<file path="src/rtl/ppi_sync_pkg.sv">
// ppi_sync_pkg: shared encodings for the ppi_sync host register map.
// Holds the sel field codes, CFG/STATUS bit positions, BSR field layout
// and the CFG reset value.
package ppi_sync_pkg;

    // sel field of addr
    localparam logic [1:0] SEL_DATA   = 2'd0;
    localparam logic [1:0] SEL_CFG    = 2'd1;
    localparam logic [1:0] SEL_BSR    = 2'd2;
    localparam logic [1:0] SEL_STATUS = 2'd3;

    // CFG bit positions
    localparam int unsigned CFG_DIR  = 0;
    localparam int unsigned CFG_MODE = 1;
    localparam int unsigned CFG_IE   = 2;
    localparam int unsigned CFG_W    = 3;

    localparam logic [CFG_W-1:0] CFG_RESET = 3'b001;

    // STATUS bit positions
    localparam int unsigned STAT_DIR  = 0;
    localparam int unsigned STAT_MODE = 1;
    localparam int unsigned STAT_IBF  = 2;
    localparam int unsigned STAT_OBF  = 3;
    localparam int unsigned STAT_INTR = 4;
    localparam int unsigned STAT_OVR  = 5;

    // BSR write fields
    localparam int unsigned BSR_IDX_LSB = 0;
    localparam int unsigned BSR_IDX_W   = 4;
    localparam int unsigned BSR_VAL     = 4;

endpackage

</file>
<file path="src/rtl/ppi_sync_port.sv">
// ppi_sync_port: one peripheral port of ppi_sync.
// Holds CFG, the output latch, the strobed input buffer, stb/ack/port_in
// synchronisers, handshake flags and the per-port read mux.
// Ports: clk/reset; cfg_wr/data_wr/bsr_wr/data_rd are already-decoded
// host strobes for this port; sel picks the read mux source (rd_data_c);
// port_in/stb/ack come from the peripheral; port_out/port_oe/ibf/obf/intr
// are registered outputs.
module ppi_sync_port
    import ppi_sync_pkg::*;
#(
    parameter int unsigned WIDTH = 8
) (
    input  logic             clk,
    input  logic             reset,
    input  logic             cfg_wr,
    input  logic             data_wr,
    input  logic             bsr_wr,
    input  logic             data_rd,
    input  logic [1:0]       sel,
    input  logic [WIDTH-1:0] wdata,
    input  logic [WIDTH-1:0] port_in,
    input  logic             stb,
    input  logic             ack,
    output logic [WIDTH-1:0] port_out,
    output logic             port_oe,
    output logic             ibf,
    output logic             obf,
    output logic             intr,
    output logic [WIDTH-1:0] rd_data_c
);

    logic [CFG_W-1:0] cfg_q, cfg_n;
    logic [WIDTH-1:0] latch_q, latch_n, buf_q, buf_n;
    logic             ibf_q, ibf_n, obf_q, obf_n, done_q, done_n, ovr_q, ovr_n;
    logic             intr_q, intr_n, oe_q, oe_n;
    logic [WIDTH-1:0] pin_s1, pin_s2;
    logic             stb_s1, stb_s2, stb_d, ack_s1, ack_s2, ack_d;
    logic             stb_edge, ack_edge, m1_in, m1_out;
    logic [BSR_IDX_W-1:0] bsr_idx;

    assign stb_edge = stb_s2 & ~stb_d;
    assign ack_edge = ack_s2 & ~ack_d;
    assign m1_in    = cfg_q[CFG_MODE] & cfg_q[CFG_DIR];
    assign m1_out   = cfg_q[CFG_MODE] & ~cfg_q[CFG_DIR];
    assign bsr_idx  = wdata[BSR_IDX_LSB +: BSR_IDX_W];

    // Next-state: host events, then handshake events, CFG write overrides flags
    always_comb begin
        cfg_n   = cfg_q;
        latch_n = latch_q;
        buf_n   = buf_q;
        ibf_n   = ibf_q;
        obf_n   = obf_q;
        done_n  = done_q;
        ovr_n   = ovr_q;

        if (data_wr) begin
            latch_n = wdata;
            if (m1_out) begin
                obf_n  = 1'b1;
                done_n = 1'b0;
            end
        end

        if (bsr_wr) begin
            for (int unsigned i = 0; i < WIDTH; i++) begin
                if (32'(bsr_idx) == i) latch_n[i] = wdata[BSR_VAL];
            end
        end

        if (data_rd && m1_in) ibf_n = 1'b0;

        // A read in the same cycle frees the buffer for the new strobe
        if (stb_edge && m1_in) begin
            if (ibf_q && !data_rd) begin
                ovr_n = 1'b1;
            end else begin
                buf_n = pin_s2;
                ibf_n = 1'b1;
            end
        end

        // A simultaneous host write keeps the buffer full
        if (ack_edge && m1_out && obf_q && !data_wr) begin
            obf_n  = 1'b0;
            done_n = 1'b1;
        end

        if (cfg_wr) begin
            cfg_n  = wdata[CFG_W-1:0];
            ibf_n  = 1'b0;
            obf_n  = 1'b0;
            done_n = 1'b0;
            ovr_n  = 1'b0;
        end

        intr_n = cfg_n[CFG_IE] & cfg_n[CFG_MODE] & (cfg_n[CFG_DIR] ? ibf_n : done_n);
        oe_n   = ~cfg_n[CFG_DIR];
    end

    // State and synchroniser registers
    always_ff @(posedge clk) begin
        if (reset) begin
            cfg_q   <= CFG_RESET;
            latch_q <= '0;
            buf_q   <= '0;
            ibf_q   <= 1'b0;
            obf_q   <= 1'b0;
            done_q  <= 1'b0;
            ovr_q   <= 1'b0;
            intr_q  <= 1'b0;
            oe_q    <= 1'b0;
            pin_s1  <= '0;
            pin_s2  <= '0;
            stb_s1  <= 1'b0;
            stb_s2  <= 1'b0;
            stb_d   <= 1'b0;
            ack_s1  <= 1'b0;
            ack_s2  <= 1'b0;
            ack_d   <= 1'b0;
        end else begin
            cfg_q   <= cfg_n;
            latch_q <= latch_n;
            buf_q   <= buf_n;
            ibf_q   <= ibf_n;
            obf_q   <= obf_n;
            done_q  <= done_n;
            ovr_q   <= ovr_n;
            intr_q  <= intr_n;
            oe_q    <= oe_n;
            pin_s1  <= port_in;
            pin_s2  <= pin_s1;
            stb_s1  <= stb;
            stb_s2  <= stb_s1;
            stb_d   <= stb_s2;
            ack_s1  <= ack;
            ack_s2  <= ack_s1;
            ack_d   <= ack_s2;
        end
    end

    // Per-port read mux
    always_comb begin
        rd_data_c = '0;
        case (sel)
            SEL_DATA:   rd_data_c = cfg_q[CFG_DIR] ? (cfg_q[CFG_MODE] ? buf_q : pin_s2) : latch_q;
            SEL_CFG:    rd_data_c = WIDTH'(cfg_q);
            SEL_BSR:    rd_data_c = latch_q;
            SEL_STATUS: rd_data_c = WIDTH'({ovr_q, intr_q, obf_q, ibf_q,
                                            cfg_q[CFG_MODE], cfg_q[CFG_DIR]});
            default:    rd_data_c = '0;
        endcase
    end

    assign port_out = latch_q;
    assign port_oe  = oe_q;
    assign ibf      = ibf_q;
    assign obf      = obf_q;
    assign intr     = intr_q;

endmodule

</file>
<file path="src/rtl/ppi_sync.sv">
// ppi_sync: NPORTS-port programmable peripheral interface, host side.
// Decodes addr = {sel, port} into per-port strobes, registers rdata.
// Ports: clk, reset, cs/rd/wr/addr/wdata/rdata host bus; port_in/port_out/
// port_oe peripheral pins (port p at [p*WIDTH +: WIDTH]); stb/ack handshake
// inputs; ibf/obf/intr per-port status outputs.
module ppi_sync
    import ppi_sync_pkg::*;
#(
    parameter int unsigned WIDTH  = 8,
    parameter int unsigned NPORTS = 3,
    parameter int unsigned PW     = (NPORTS > 1) ? $clog2(NPORTS) : 1
) (
    input  logic                    clk,
    input  logic                    reset,
    input  logic                    cs,
    input  logic                    rd,
    input  logic                    wr,
    input  logic [PW+1:0]           addr,
    input  logic [WIDTH-1:0]        wdata,
    output logic [WIDTH-1:0]        rdata,
    input  logic [NPORTS*WIDTH-1:0] port_in,
    output logic [NPORTS*WIDTH-1:0] port_out,
    output logic [NPORTS-1:0]       port_oe,
    input  logic [NPORTS-1:0]       stb,
    input  logic [NPORTS-1:0]       ack,
    output logic [NPORTS-1:0]       ibf,
    output logic [NPORTS-1:0]       obf,
    output logic [NPORTS-1:0]       intr
);

    logic [1:0]       sel;
    logic [PW-1:0]    psel;
    logic             wr_ok, rd_ok;
    logic [WIDTH-1:0] rd_arr [NPORTS];
    logic [WIDTH-1:0] rd_mux_c;

    assign sel   = addr[PW+1:PW];
    assign psel  = addr[PW-1:0];
    assign wr_ok = cs & wr;
    // A write in the same cycle suppresses the read and its side effects
    assign rd_ok = cs & rd & ~wr;

    for (genvar p = 0; p < NPORTS; p++) begin : g_port
        logic hit;
        assign hit = (psel == PW'(p));

        ppi_sync_port #(.WIDTH(WIDTH)) u_port (
            .clk       (clk),
            .reset     (reset),
            .cfg_wr    (wr_ok & hit & (sel == SEL_CFG)),
            .data_wr   (wr_ok & hit & (sel == SEL_DATA)),
            .bsr_wr    (wr_ok & hit & (sel == SEL_BSR)),
            .data_rd   (rd_ok & hit & (sel == SEL_DATA)),
            .sel       (sel),
            .wdata     (wdata),
            .port_in   (port_in[p*WIDTH +: WIDTH]),
            .stb       (stb[p]),
            .ack       (ack[p]),
            .port_out  (port_out[p*WIDTH +: WIDTH]),
            .port_oe   (port_oe[p]),
            .ibf       (ibf[p]),
            .obf       (obf[p]),
            .intr      (intr[p]),
            .rd_data_c (rd_arr[p])
        );
    end

    // Port select for read data; unmapped port numbers read as zero
    always_comb begin
        rd_mux_c = '0;
        for (int unsigned p = 0; p < NPORTS; p++) begin
            if (psel == PW'(p)) rd_mux_c = rd_arr[p];
        end
    end

    always_ff @(posedge clk) begin
        if (reset)      rdata <= '0;
        else if (rd_ok) rdata <= rd_mux_c;
    end

endmodule
</file>
<file path="config.mk">
export PLATFORM = ihp-sg13g2
export DESIGN_NAME = ppi_sync
export DESIGN_NICKNAME = d
export VERILOG_FILES = /design/src/rtl/ppi_sync_pkg.sv /design/src/rtl/ppi_sync_port.sv /design/src/rtl/ppi_sync.sv
export SDC_FILE = /design/constraint.sdc
export NUM_CORES = 1
export LEC_CHECK = 0
export BUFFER_PORTS_ARGS = -buffer_cell sg13g2_buf_2
export CORE_MARGIN = 22
export CORE_UTILIZATION = 40
export DETAILED_ROUTE_END_ITERATION = 8
export PLACE_DENSITY = 0.66
export SETUP_SLACK_MARGIN = 0.4
export SLEW_MARGIN = 20
export SYNTH_ARGS = -nofsm -noshare
export SYNTH_HDL_FRONTEND = slang
export SYNTH_HIERARCHICAL = 1
export SYNTH_SLANG_ARGS = --single-unit
</file>
<file path="constraint.sdc">
create_clock -name clk -period 1.3 [get_ports clk]
set_input_delay 0.13 -clock clk [delete_from_list [all_inputs] [get_ports clk]]
set_output_delay 0.13 -clock clk [all_outputs]
set_load 0.01 [all_outputs]
</file>
==> metrics.md, run 1 <==
| Metric | Value |
|---|---|
| Run status | finished with violations |
| Failing checks | max-fanout violations |
| Share of cells above drive strength 1 | 27.65% |
| Top cells by area, synth | dfrbpq_1 54%, nor2b_1 6.8%, a21oi_1 5.1% |
| Pre-CTS WS | -0.04598 ns |
| Most frequent cell after synthesis | dfrbpq_1 |
| Fin. Hold Viols | 0 |
| Remaining DRCs | 0 |
| Power Density | 632.5 nW/um^2 |
| Post-route ant nets | 0 |
| Synth Instances | 781 |
| Ratio of final minimum period to clock period | 88.75% |
| Top_reg_cell synth | dfrbpq_1 |
| Largest area contributor in the netlist | dfrbpq_1 |
| Metal4 routed WL | 1.139 mm |
| WP data required | between 1.5 and 2 ns |
| Clock buffer depth | 3 |
| Mapped Area | between 10,000 and 15,000 um^2 |
| Critical path fanouts, max | 7 |
| First-pass GRT wire length | 45.02 mm |
| Initial antenna violation count | 0 |
| CTS tree | done |
| Worst-path clk slew | roughly 0.02 ns |
| Post-Route WL | just under 30 mm |
| Peak VDD IR | approximately 0.022 V |
| Sequential area share after synthesis | 54.34% |
| Cts bufs inserted | 49 |
| Via/cell ratio | ~5.3 |
| Gr ovfl total | 0 |
| Max-cap violations | 0 |
| Slew @ Worst Pin | between 0.2 and 0.25 ns |
| Worst R2R Path Depth | 9 |
| Layout Skew | 0.004754 ns |
| DR WL/cell | roughly 24 um |
| Netlist cell types | 30 |
| Height of the die | between 200 and 250 um |
| Setup tns final | 0 ns |
| Worst Setup End Kind | flop |
| Endpoints failing setup | 0 |
| Core ar. | roughly 33,000 um^2 |
| Arrival @ worst endpoint | 1.39 ns |
| Rows | 48 |
| Tap cells | 0 |
| Worst min-delay path class | input pin to flop |
| Total number of vias | ~6,500 |
| Num ports | 91 |
| Metal3 WL | 12.77 mm |
| RePlAce Congestion | 0.5114 |
| Largest net degree at the start of global routing | 17 |
| Slew margin rel. | between 90% and 100% |
| Fillcell total | 1,754 |
| # H-tree levels | 5 |
| Clock latency at the later pin of the worst-skew pair | 0.37 ns |
| Final Max Tran Viols | 0 |
| Peak Freq | 866.7 MHz |
| Dpl hpwl | ~22 mm |
| Metal2 Routed Length | between 15 and 20 mm |
| Lkg Pwr | 1002 nW |
| Count of yosys warnings during synthesis | 6 |
| RSZ-0062 raised after global routing | true |
| Nets | about 1,300 |
| Final worst path period need | 1.154 ns |
| Share of the synthesized area in the top cell type | 54.34% |
| DRT iter0 DRCs | 305 |
| Final worst slack | around 0.15 ns |
| # port buffers | 90 |
| Syn avg cell area | 17.20 um^2 |
| TritonRoute pass-1 iters | 5 |
| Max-fanout violation count | 1 |
| Total GRT Usage | 7.670% |
| Die width | 227.3 um |
| Startpoint types | flop |
| CTS root buf | buf_8 |
| Layout area overhead | 44.62% |
| Flops & latches, synth | 149 |
| Vias in the first global route | between 6,000 and 7,000 |
| Initial Util | 40.48% |
| Post-synth top cells | 149 x dfrbpq_1, 101 x nor2b_1, 75 x a21oi_1 |
| Clk sink count | 149 |
| Die Area | 51,640 um^2 |
| Number of diodes | 0 |
| Hold path cells | 3 |
| Critical path class | flop to flop |
==> layout make-up <==
class | count | area [um^2] | area share [%]
clock inverter | 11 | 59.88 | 0.3082
clock buffer | 51 | 1519 | 7.818
sequential | 149 | 7328 | 37.73
inverter | 19 | 132.5 | 0.6819
multi-input combinational | 560 | 5973 | 30.75
tie | 149 | 1081 | 5.567
timing repair buffer | 280 | 3331 | 17.15
==> layout by cell type (no fill, tap or decap), types with 3 or more instances in the layout <==
cell type        n
nand2_1         30
nor2b_2          8
inv_1           26
nand4_1          3
mux2_1          34
nor4_1           3
buf_8           63
mux2_2           4
a221oi_1        11
buf_4            5
nor2b_1         95
a21oi_1         44
a22oi_1         12
and2_1           6
dfrbpq_2        16
nor2_2          19
nand2_2         27
and4_1           3
buf_1           97
nand3b_1        10
nor4_2           9
buf_2          109
dlygate4sd3_1   34
nor2_1          44
nor3_1          33
or2_1            9
tiehi          149
a21oi_2         31
nand2b_1        58
buf_16          23
dfrbpq_1       133
o21ai_1         30
nor3_2          17
nand3_1         18
==> stage by stage <==
step | area [um^2] | hold slack [ns] | cells | utilization (%) | power, mW
5_1_grt | 19430 | 0.02150 | 1219 | 58.54 | 12.66
6_report | 19430 | 0.03875 | 1219 | 58.54 | 12.29
3_3_place_gp | 16140 | 0.2473 | 1086 | 48.63 | 6.897
4_1_cts | 18910 | 0.01762 | 1210 | 56.98 | 12.33
3_5_place_dp | 16140 | 0.2489 | 1086 | 48.63 | 6.904
2_1_floorplan | 14950 | 0.1881 | 926 | - | 6.704
==> final timing paths <==
kind                                                  from                    endpoint  slack [ns]
worst max register to register   g_port[1].u_port/cfg_q[1]       g_port[1].u_port/intr        0.15
worst min register to register  g_port[0].u_port/pin_s1[2]  g_port[0].u_port/pin_s2[2]        0.25
worst max-delay path             g_port[1].u_port/cfg_q[1]       g_port[1].u_port/intr        0.15
worst min-delay path                              wdata[1]   g_port[1].u_port/cfg_q[1]        0.04
==> routing by layer <==
| metal | part of all wire, % | track usage (%) | vias up |
|---|---|---|---|
| Metal1 | - | - | 3488 |
| Metal2 | 53 | 19.05 | 2855 |
| Metal3 | 43 | 12.02 | 135 |
| Metal5 | 0 | 0 | - |
| Metal4 | 3.8 | 0.4365 | 0 |
==> critical path, cell delays in order (launching register included) <==
cell      delay, ns
dfrbpq_2       0.21
buf_2          0.10
buf_8          0.07
buf_16         0.07
buf_16         0.06
buf_1          0.07
nor2b_2        0.11
and4_1         0.19
nor3_2         0.06
nor4_2         0.08
==> report_power, final <==
group          internal (mW)  switching [mW]
clock                   3.69            1.63
combinational          0.296           0.325
sequential              6.32          0.0302
==> cells by family after synthesis <==
kind of cell | Yosys count | share of synthesized area, %
and+or+nand+nor | 394 | 26.21
DFF | 149 | 54.34
AOI/OAI and AO/OA | 128 | 9.250
buffers and inverters | 68 | 4.796
muxes | 38 | 5.187
other | 4 | 0.2161
==> registers in the layout, summed over array words and instances (netlist names), 8 cells and up <==
signal	cells
g_port.u_port/port_out	24
g_port.u_port/pin_s1	24
g_port.u_port/buf_q	24
rdata	8
g_port.u_port/cfg_q	9
g_port.u_port/pin_s2	24
==> timing repair <==
| item | 4_1_cts | 5_1_grt |
|---|---|---|
| gates resized for setup | 57 | 76 |
| endpoints found under the hold margin | 33 | 0 |
| setup endpoints to repair | 47 | 78 |
| setup buffers | 28 | 9 |
| pin swaps | 39 | 37 |
| hold buffers | 34 | 0 |
(Power assumes the default switching activity.)
==> inputs of run 2 (changes only) <==
--- a/config.mk
+++ b/config.mk
@@ -8,8 +8,9 @@
 export BUFFER_PORTS_ARGS = -buffer_cell sg13g2_buf_2
 export CORE_MARGIN = 22
 export CORE_UTILIZATION = 40
+export CTS_BUF_LIST = sg13g2_buf_4 sg13g2_buf_8
 export DETAILED_ROUTE_END_ITERATION = 8
-export PLACE_DENSITY = 0.66
+export PLACE_DENSITY = 0.69
 export SETUP_SLACK_MARGIN = 0.4
 export SLEW_MARGIN = 20
 export SYNTH_ARGS = -nofsm -noshare
==> constraint.sdc (replaced) <==
create_clock -name clk -period 1 [get_ports clk]
set_input_delay 0.1 -clock clk [delete_from_list [all_inputs] [get_ports clk]]
set_output_delay 0.1 -clock clk [all_outputs]
set_load 0.01 [all_outputs]
==> run 2 against run 1 <==
The flow finishes with violations (max-fanout violations, negative setup slack); clock power is 3% higher; largest cell class unchanged; worst hold slack better by 0.032 ns; sequential cell count unchanged.
==> metrics.md, run 2 (synthesis results as in run 1) <==
| Metric | Value |
|---|---|
| Startpoint types | flop |
| Dpl hpwl | 22.23 mm (+3.0%) |
| Max-cap violations | 0 (unchanged) |
| Die width | 227.3 um (unchanged) |
| Ratio of final minimum period to clock period | 119.4% (+31 points) |
| Final worst slack | -0.1937 ns (-0.3399 ns) |
| WP data required | 1.17 ns (-0.37 ns) |
| Cts bufs inserted | 49 (unchanged) |
| # port buffers | 90 (unchanged) |
| Num ports | 91 (unchanged) |
| CP Depth | 9 (unchanged) |
| Rows | 48 (unchanged) |
| Critical path fanouts, max | 6 (-1) |
| Failing checks | max-fanout violations, negative setup slack |
| Worst R2R Path Depth | 9 (unchanged) |
| Commonest non-fill, non-tap cell in the layout | tiehi |
| First-pass GRT wire length | 47.07 mm (+4.5%) |
| Total GRT Usage | 8.006% (+0.34 points) |
| Remaining DRCs | 0 (unchanged) |
| Largest net degree at the start of global routing | 17 (unchanged) |
| R2r startpoint | g_port[0].u_port/cfg_q[0] |
| Run status | finished with violations |
| Layout area overhead | 54.53% |
| Fin cells | 1,288 (+5.7%) |
| Slew @ Worst Pin | 0.2189 ns (+0.008439 ns) |
| Worst min-delay path class | input pin to flop |
| Layout Skew | 0.006657 ns (+0.001903 ns) |
| Dpl cells | 1,132 (+4.2%) |
| Max-fanout violation count | 1 (unchanged) |
| Critical path class | flop to flop |
| Critical path buffer and inverter count | 2 (-3) |
| Metal4 routed WL | 1.301 mm (+14%) |
| Worst setup path end | rdata[4] |
| Final Instance Area | 20,760 um^2 (+6.9%) |
| Worst path most repeated cell | a21oi_2 |
| Commonest non-fill, non-tap cells in the layout | 149 x tiehi, 134 x buf_1, 120 x buf_8 |
| FF+latch area | 7372 um^2 (+0.59%) |
| Clock latency at the later pin of the worst-skew pair | 0.31 ns (-0.06 ns) |
| DR WL/cell | 24.21 um (-0.97%) |
| Pre-CTS WS | -0.3339 ns (-0.2879 ns) |
| Slew margin rel. | 91.27% (-0.34 points) |
| Metal2 Routed Length | 17.32 mm (+9.0%) |
| Metal3 WL | 12.56 mm (-1.6%) |
| Setup crit start | g_port[0].u_port/cfg_q[0] |
| Arrival @ worst endpoint | 1.36 ns (-0.03 ns) |
| Fin. Hold Viols | 0 (unchanged) |
| # H-tree levels | 5 (unchanged) |
| Nets | 1,325 (+5.6%) |
| Peak Freq | 837.7 MHz (-3.3%) |
| Clk sink count | 149 (unchanged) |
| Via/cell ratio | 5.300 (-0.26%) |
| RePlAce Congestion | 0.4940 (-3.4%) |
| HP Start | reset |
| Post-Route WL | 31.18 mm (+4.6%) |
| Initial Util | 40.48% (unchanged) |
| Area occupied by multi-input gates | 6191 um^2 (+3.6%) |
| DRT iter0 DRCs | 377 (+24%) |
| CP max-delay cell | dfrbpq_2 |
| RSZ-0062 raised after global routing | true |
| CTS tree | done |
| RR Endpoint | rdata[4] |
| Peak VDD IR | 0.007913 V (-64%) |
| Worst Setup End Kind | flop |
| Endpoints failing setup | 26 (+26) |
| CP Cell Sequence | nand2b_1, buf_4, buf_16, a21oi_2, a21oi_2, o21ai_1, mux2_1, a221oi_1, nor3_1 |
| Worst-path clk slew | 0.03 ns (about the same) |
| Initial antenna violation count | 0 (unchanged) |
| Fillcell total | 1,631 (-7.0%) |
| Final Max Tran Viols | 0 (unchanged) |
| Gr ovfl total | 0 (unchanged) |
| Dpl cell area | 16,520 um^2 (+2.4%) |
| Clock buffer depth | 3 (unchanged) |
| CTS root buf | buf_8 |
| CP top delay family | compound AO/OA/AOI/OAI gates |
| Setup tns final | -1.479 ns (-1.479 ns) |
| Die Area | 51,640 um^2 (unchanged) |
| Max stage delay on crit path | 0.19 ns (-0.02 ns) |
| Post-route ant nets | 0 (unchanged) |
| Core ar. | 33,180 um^2 (unchanged) |
| Vias in the first global route | 6,953 (+2.3%) |
| Final worst path period need | 1.194 ns (+0.03995 ns) |
| TritonRoute pass-1 iters | 5 (unchanged) |
| Number of diodes | 0 (unchanged) |
| Height of the die | 227.3 um (unchanged) |
| Setup slack, reg-to-reg | -0.19 ns (-0.34 ns) |
| Power Density | 708.5 nW/um^2 (+12%) |
| Tap cells | 0 (unchanged) |
| Lkg Pwr | 955.6 nW (-4.7%) |
| Total number of vias | 6,827 (+5.4%) |
| Share of cells above drive strength 1 | 33.85% (+6.2 points) |
==> run 2: cell types whose count changed in the layout (fill, tap and decap cells not counted), moves of 5 or more <==
| cell | previous run | this run |
|---|---|---|
| a21oi_1 | 44 | 33 |
| a21oi_2 | 31 | 42 |
| buf_1 | 97 | 134 |
| buf_16 | 23 | 14 |
| buf_2 | 109 | 91 |
| buf_4 | 5 | 10 |
| buf_8 | 63 | 120 |
| dfrbpq_1 | 133 | 109 |
| dfrbpq_2 | 16 | 40 |
| nor2b_1 | 95 | 89 |
| nor2b_2 | 8 | 14 |
| nor3_1 | 33 | 20 |
| nor3_2 | 17 | 30 |
==> run 2: worst min-delay path by stage <==
| stage | to | cells past startpoint |
|---|---|---|
| floorplan | rdata[1] | 1 |
| global placement | g_port[1].u_port/pin_s2[0] | 1 |
| detailed placement | g_port[1].u_port/pin_s2[0] | 1 |
| CTS | g_port[1].u_port/cfg_q[1] | 3 |
| global route | g_port[1].u_port/cfg_q[1] | 3 |
| finish | g_port[1].u_port/cfg_q[1] | 3 |
==> run 2: stage by stage <==
step	hold slack, ns	utilization [%]	power, mW
6_report	0.07056	62.55	14.71
3_3_place_gp	0.2473	49.78	8.999
5_1_grt	0.04807	62.55	15.17
3_5_place_dp	0.2478	49.78	9.009
4_1_cts	0.05199	60.65	14.71
2_1_floorplan	0.1581	-	8.727
==> run 2: tightest hold or removal path: stages <==
cell and delay (ns):
buf_2 0.10, buf_8 0.10, a21oi_2 0.03
==> run 2: layout make-up <==
type | instances | area share, %
Clock buffer | 49 | 5.568
Sequential cell | 149 | 35.52
Timing Repair Buffer | 350 | 22.85
Inverter | 19 | 0.7168
Tie cell | 149 | 5.210
Clock inverter | 12 | 0.3147
Multi-Input combinational cell | 560 | 29.83
==> run 2: timing repair <==
action,CTS,global route
hold endpoints to repair,30,0
setup buffers,47,18
pin swaps,65,57
endpoints found under the setup margin,127,127
gates resized for setup,198,77
cloned,0,0
hold buffers,30,0
==> run 2: power breakdown <==
part	internal [mW]	switching (mW)
sequential	8.22	0.0405
clock	3.62	1.88
combinational	0.481	0.466
total	12.3	2.39
==> run 2: metal layers <==
layer   global-route usage, %  share of wire, %  vias to the layer above
Metal1                      -                 -                     3627
Metal2                  20.56                56                     3009
Metal3                  12.02                40                      189
Metal4                 0.4537               4.2                        2
Metal5                      0            0.0064                        -
==> inputs of run 3 (changes only) <==
--- a/config.mk
+++ b/config.mk
@@ -5,6 +5,7 @@
 export SDC_FILE = /design/constraint.sdc
 export NUM_CORES = 1
 export LEC_CHECK = 0
+export ABC_AREA = 1
 export BUFFER_PORTS_ARGS = -buffer_cell sg13g2_buf_2
 export CORE_MARGIN = 22
 export CORE_UTILIZATION = 40
==> run 3 against run 2 <==
The run still ends with max-fanout violations, negative setup slack unresolved; first-iteration DRC count fell by 17%; sequential share of layout area fell by 0.41 points; clock-buffer cell count did not move; critical path type unchanged; largest cell class unchanged; largest power group unchanged.
==> metrics.md, run 3 <==
| Metric | Value |
|---|---|
| Run status | finished with violations |
| Failing checks | max-fanout violations, negative setup slack |
| Slew @ Worst Pin | 0.3156 ns (+0.09670 ns) |
| Total number of vias | 7,277 (+6.6%) |
| WP data required | 1.19 ns (+0.02 ns) |
| DR WL/cell | 21.40 um (-12%) |
| Post-Route WL | 31.29 mm (+0.35%) |
| Number of diodes | 0 (unchanged) |
| Max-cap violations | 0 (unchanged) |
| Commonest non-fill, non-tap cell in the layout | tiehi |
| Max-fanout violation count | 1 (unchanged) |
| Core ar. | 34,500 um^2 (+4.0%) |
| Share of the synthesized area in the top cell type | 52.41% (-1.9 points) |
| Total GRT Usage | 7.757% (-0.25 points) |
| Rows | 49 (+2.1%) |
| Worst-path clk slew | 0.03 ns (about the same) |
| Arrival @ worst endpoint | 1.24 ns (-0.12 ns) |
| Synth Instances | 957 (+23%) |
| Critical path fanouts, max | 6 (unchanged) |
| CTS tree | done |
| Layout area overhead | 50.79% |
| Dpl hpwl | 22.67 mm (+2.0%) |
| Worst Setup End Kind | flop |
| Metal4 routed WL | 1.185 mm (-8.9%) |
| Sequential area share after synthesis | 52.41% (-1.9 points) |
| Fin. Hold Viols | 0 (unchanged) |
| Layout Skew | 0.007163 ns (+0.0005062 ns) |
| Setup crit start | g_port[1].u_port/cfg_q[1] |
| Height of the die | 230.6 um (+1.5%) |
| Fillcell total | 1,782 (+9.3%) |
| Critical path class | flop to flop |
| HP Start | reset |
| Startpoint types | flop |
| Netlist cell types | 24 (-20%) |
| Initial Util | 40.37% (-0.11 points) |
| Final worst slack | -0.05051 ns (+0.1432 ns) |
| Power Density | 701.4 nW/um^2 (-1.0%) |
| Cts bufs inserted | 49 (unchanged) |
| Share of cells above drive strength 1 | 35.29% (+1.4 points) |
| Worst min-delay path class | input pin to flop |
| Mapped Area | 13,930 um^2 (+3.7%) |
| Final worst path period need | 1.051 ns (-0.1432 ns) |
| Post-synth top cells | 215 x nand2_1, 149 x dfrbpq_1, 107 x nor2_1 |
| Pre-CTS WS | -0.1927 ns (+0.1412 ns) |
| # port buffers | 90 (unchanged) |
| Top cells by area, synth | dfrbpq_1 52%, nand2_1 11%, nor2b_1 5.9% |
| Vias in the first global route | 7,241 (+4.1%) |
| Top_reg_cell synth | dfrbpq_1 |
| Core Util, Final | 60.88% (-1.7 points) |
| Flops & latches, synth | 149 (unchanged) |
| Initial antenna violation count | 0 (unchanged) |
| Peak VDD IR | 0.009805 V (+24%) |
| Slew margin rel. | 87.41% (-3.9 points) |
| Remaining DRCs | 0 (unchanged) |
| First-pass GRT wire length | 47.67 mm (+1.3%) |
| DRT iter0 DRCs | 314 (-17%) |
| Largest net degree at the start of global routing | 17 (unchanged) |
| R2r startpoint | g_port[1].u_port/cfg_q[1] |
| Ratio of final minimum period to clock period | 105.1% (-14 points) |
| Nets | 1,497 (+13%) |
| Die width | 230.6 um (+1.5%) |
| Commonest non-fill, non-tap cells in the layout | 149 x tiehi, 133 x nand2_1, 130 x buf_1 |
| Gr ovfl total | 0 (unchanged) |
| Via/cell ratio | 4.977 (-6.1%) |
| Post-route ant nets | 0 (unchanged) |
| Syn avg cell area | 14.55 um^2 (-15%) |
| Clock buffer depth | 3 (unchanged) |
| Metal3 WL | 12.88 mm (+2.5%) |
| Most frequent cell after synthesis | nand2_1 |
| Largest area contributor in the netlist | dfrbpq_1 |
| Peak Freq | 951.9 MHz (+14%) |
| RSZ-0062 raised after global routing | true |
| RePlAce Congestion | 0.5110 (+3.4%) |
| Final Power | 14.73 mW (+0.17%) |
| Lkg Pwr | 1010 nW (+5.7%) |
| Num ports | 91 (unchanged) |
| Metal2 Routed Length | 17.23 mm (-0.51%) |
| Final Max Tran Viols | 0 (unchanged) |
| # H-tree levels | 5 (unchanged) |
| CTS root buf | buf_8 |
| Tap cells | 0 (unchanged) |
| Die Area | 53,170 um^2 (+3.0%) |
| Setup tns final | -0.2867 ns (+1.193 ns) |
| Endpoints failing setup | 14 (-46%) |
| Count of yosys warnings during synthesis | 6 (unchanged) |
| Clk sink count | 149 (unchanged) |
| Clock latency at the later pin of the worst-skew pair | 0.31 ns (about the same) |
| TritonRoute pass-1 iters | 5 (unchanged) |
-- run 3: final timing paths --
kind              slack, ns  cells past startpoint                    endpoint
setup / recovery      -0.05                      9                    rdata[2]
hold reg to reg        0.26                      1  g_port[1].u_port/pin_s2[6]
hold / removal         0.05                      2   g_port[2].u_port/cfg_q[1]
setup reg to reg      -0.05                      9                    rdata[2]
-- run 3: kinds of logic (layout without fill, tap and decap cells) --
logic type,count (synthesis),count (layout),synth area share (%)
simple gates,591,591,35.25
flops,149,149,52.41
buf+inv,129,489,6.657
compound gates,84,84,5.472
other cells,4,149,0.2084
-- run 3: stage by stage --
stage	std cells	cell area [um^2]	hold slack, ns
2_1_floorplan	1102	15360	0.1901
3_3_place_gp	1300	16920	0.2480
3_5_place_dp	1300	16920	0.2478
4_1_cts	1442	20400	0.02225
5_1_grt	1462	21000	0.02623
6_report	1462	21000	0.04855
-- run 3: what timing repair did --
action,in CTS,in global routing
setup buffers,49,20
pin swaps,69,37
gates resized for setup,220,83
setup endpoints to repair,127,131
endpoints found under the hold margin,30,0
cloned,0,0
hold buffers,30,0
-- run 3: critical path, stage by stage, from the launching register on --
cell and delay, ns:
dfrbpq_2 0.24, buf_1 0.11, buf_2 0.08, o21ai_1 0.06, nand2_1 0.05, nand3_1 0.16, nand3_1 0.07, nand2_1 0.06
nor2_1 0.07, nor2_1 0.04
-- run 3: area by class of cell --
class                   count  area, um^2  area share [%]
tie cells                 149        1081           5.149
multi-input cells         675        6503           30.96
repair buffers            327        4166           19.84
inverters                  99       647.7           3.084
clock inverters            14       76.20          0.3629
clock buffers              49        1156           5.503
flip-flops and latches    149        7372           35.10
-- run 3: power breakdown --
group	switching [mW]	internal (mW)
sequential	0.0320	8.23
combinational	0.489	0.441
clock	1.92	3.62
-- run 3: metal layers --
metal	vias up	global-route usage (%)	share of wire, %
Metal4	0	0	3.8
Metal5	-	0	0
Metal2	3122	20.07	55
Metal3	187	11.87	41
Metal1	3968	-	-
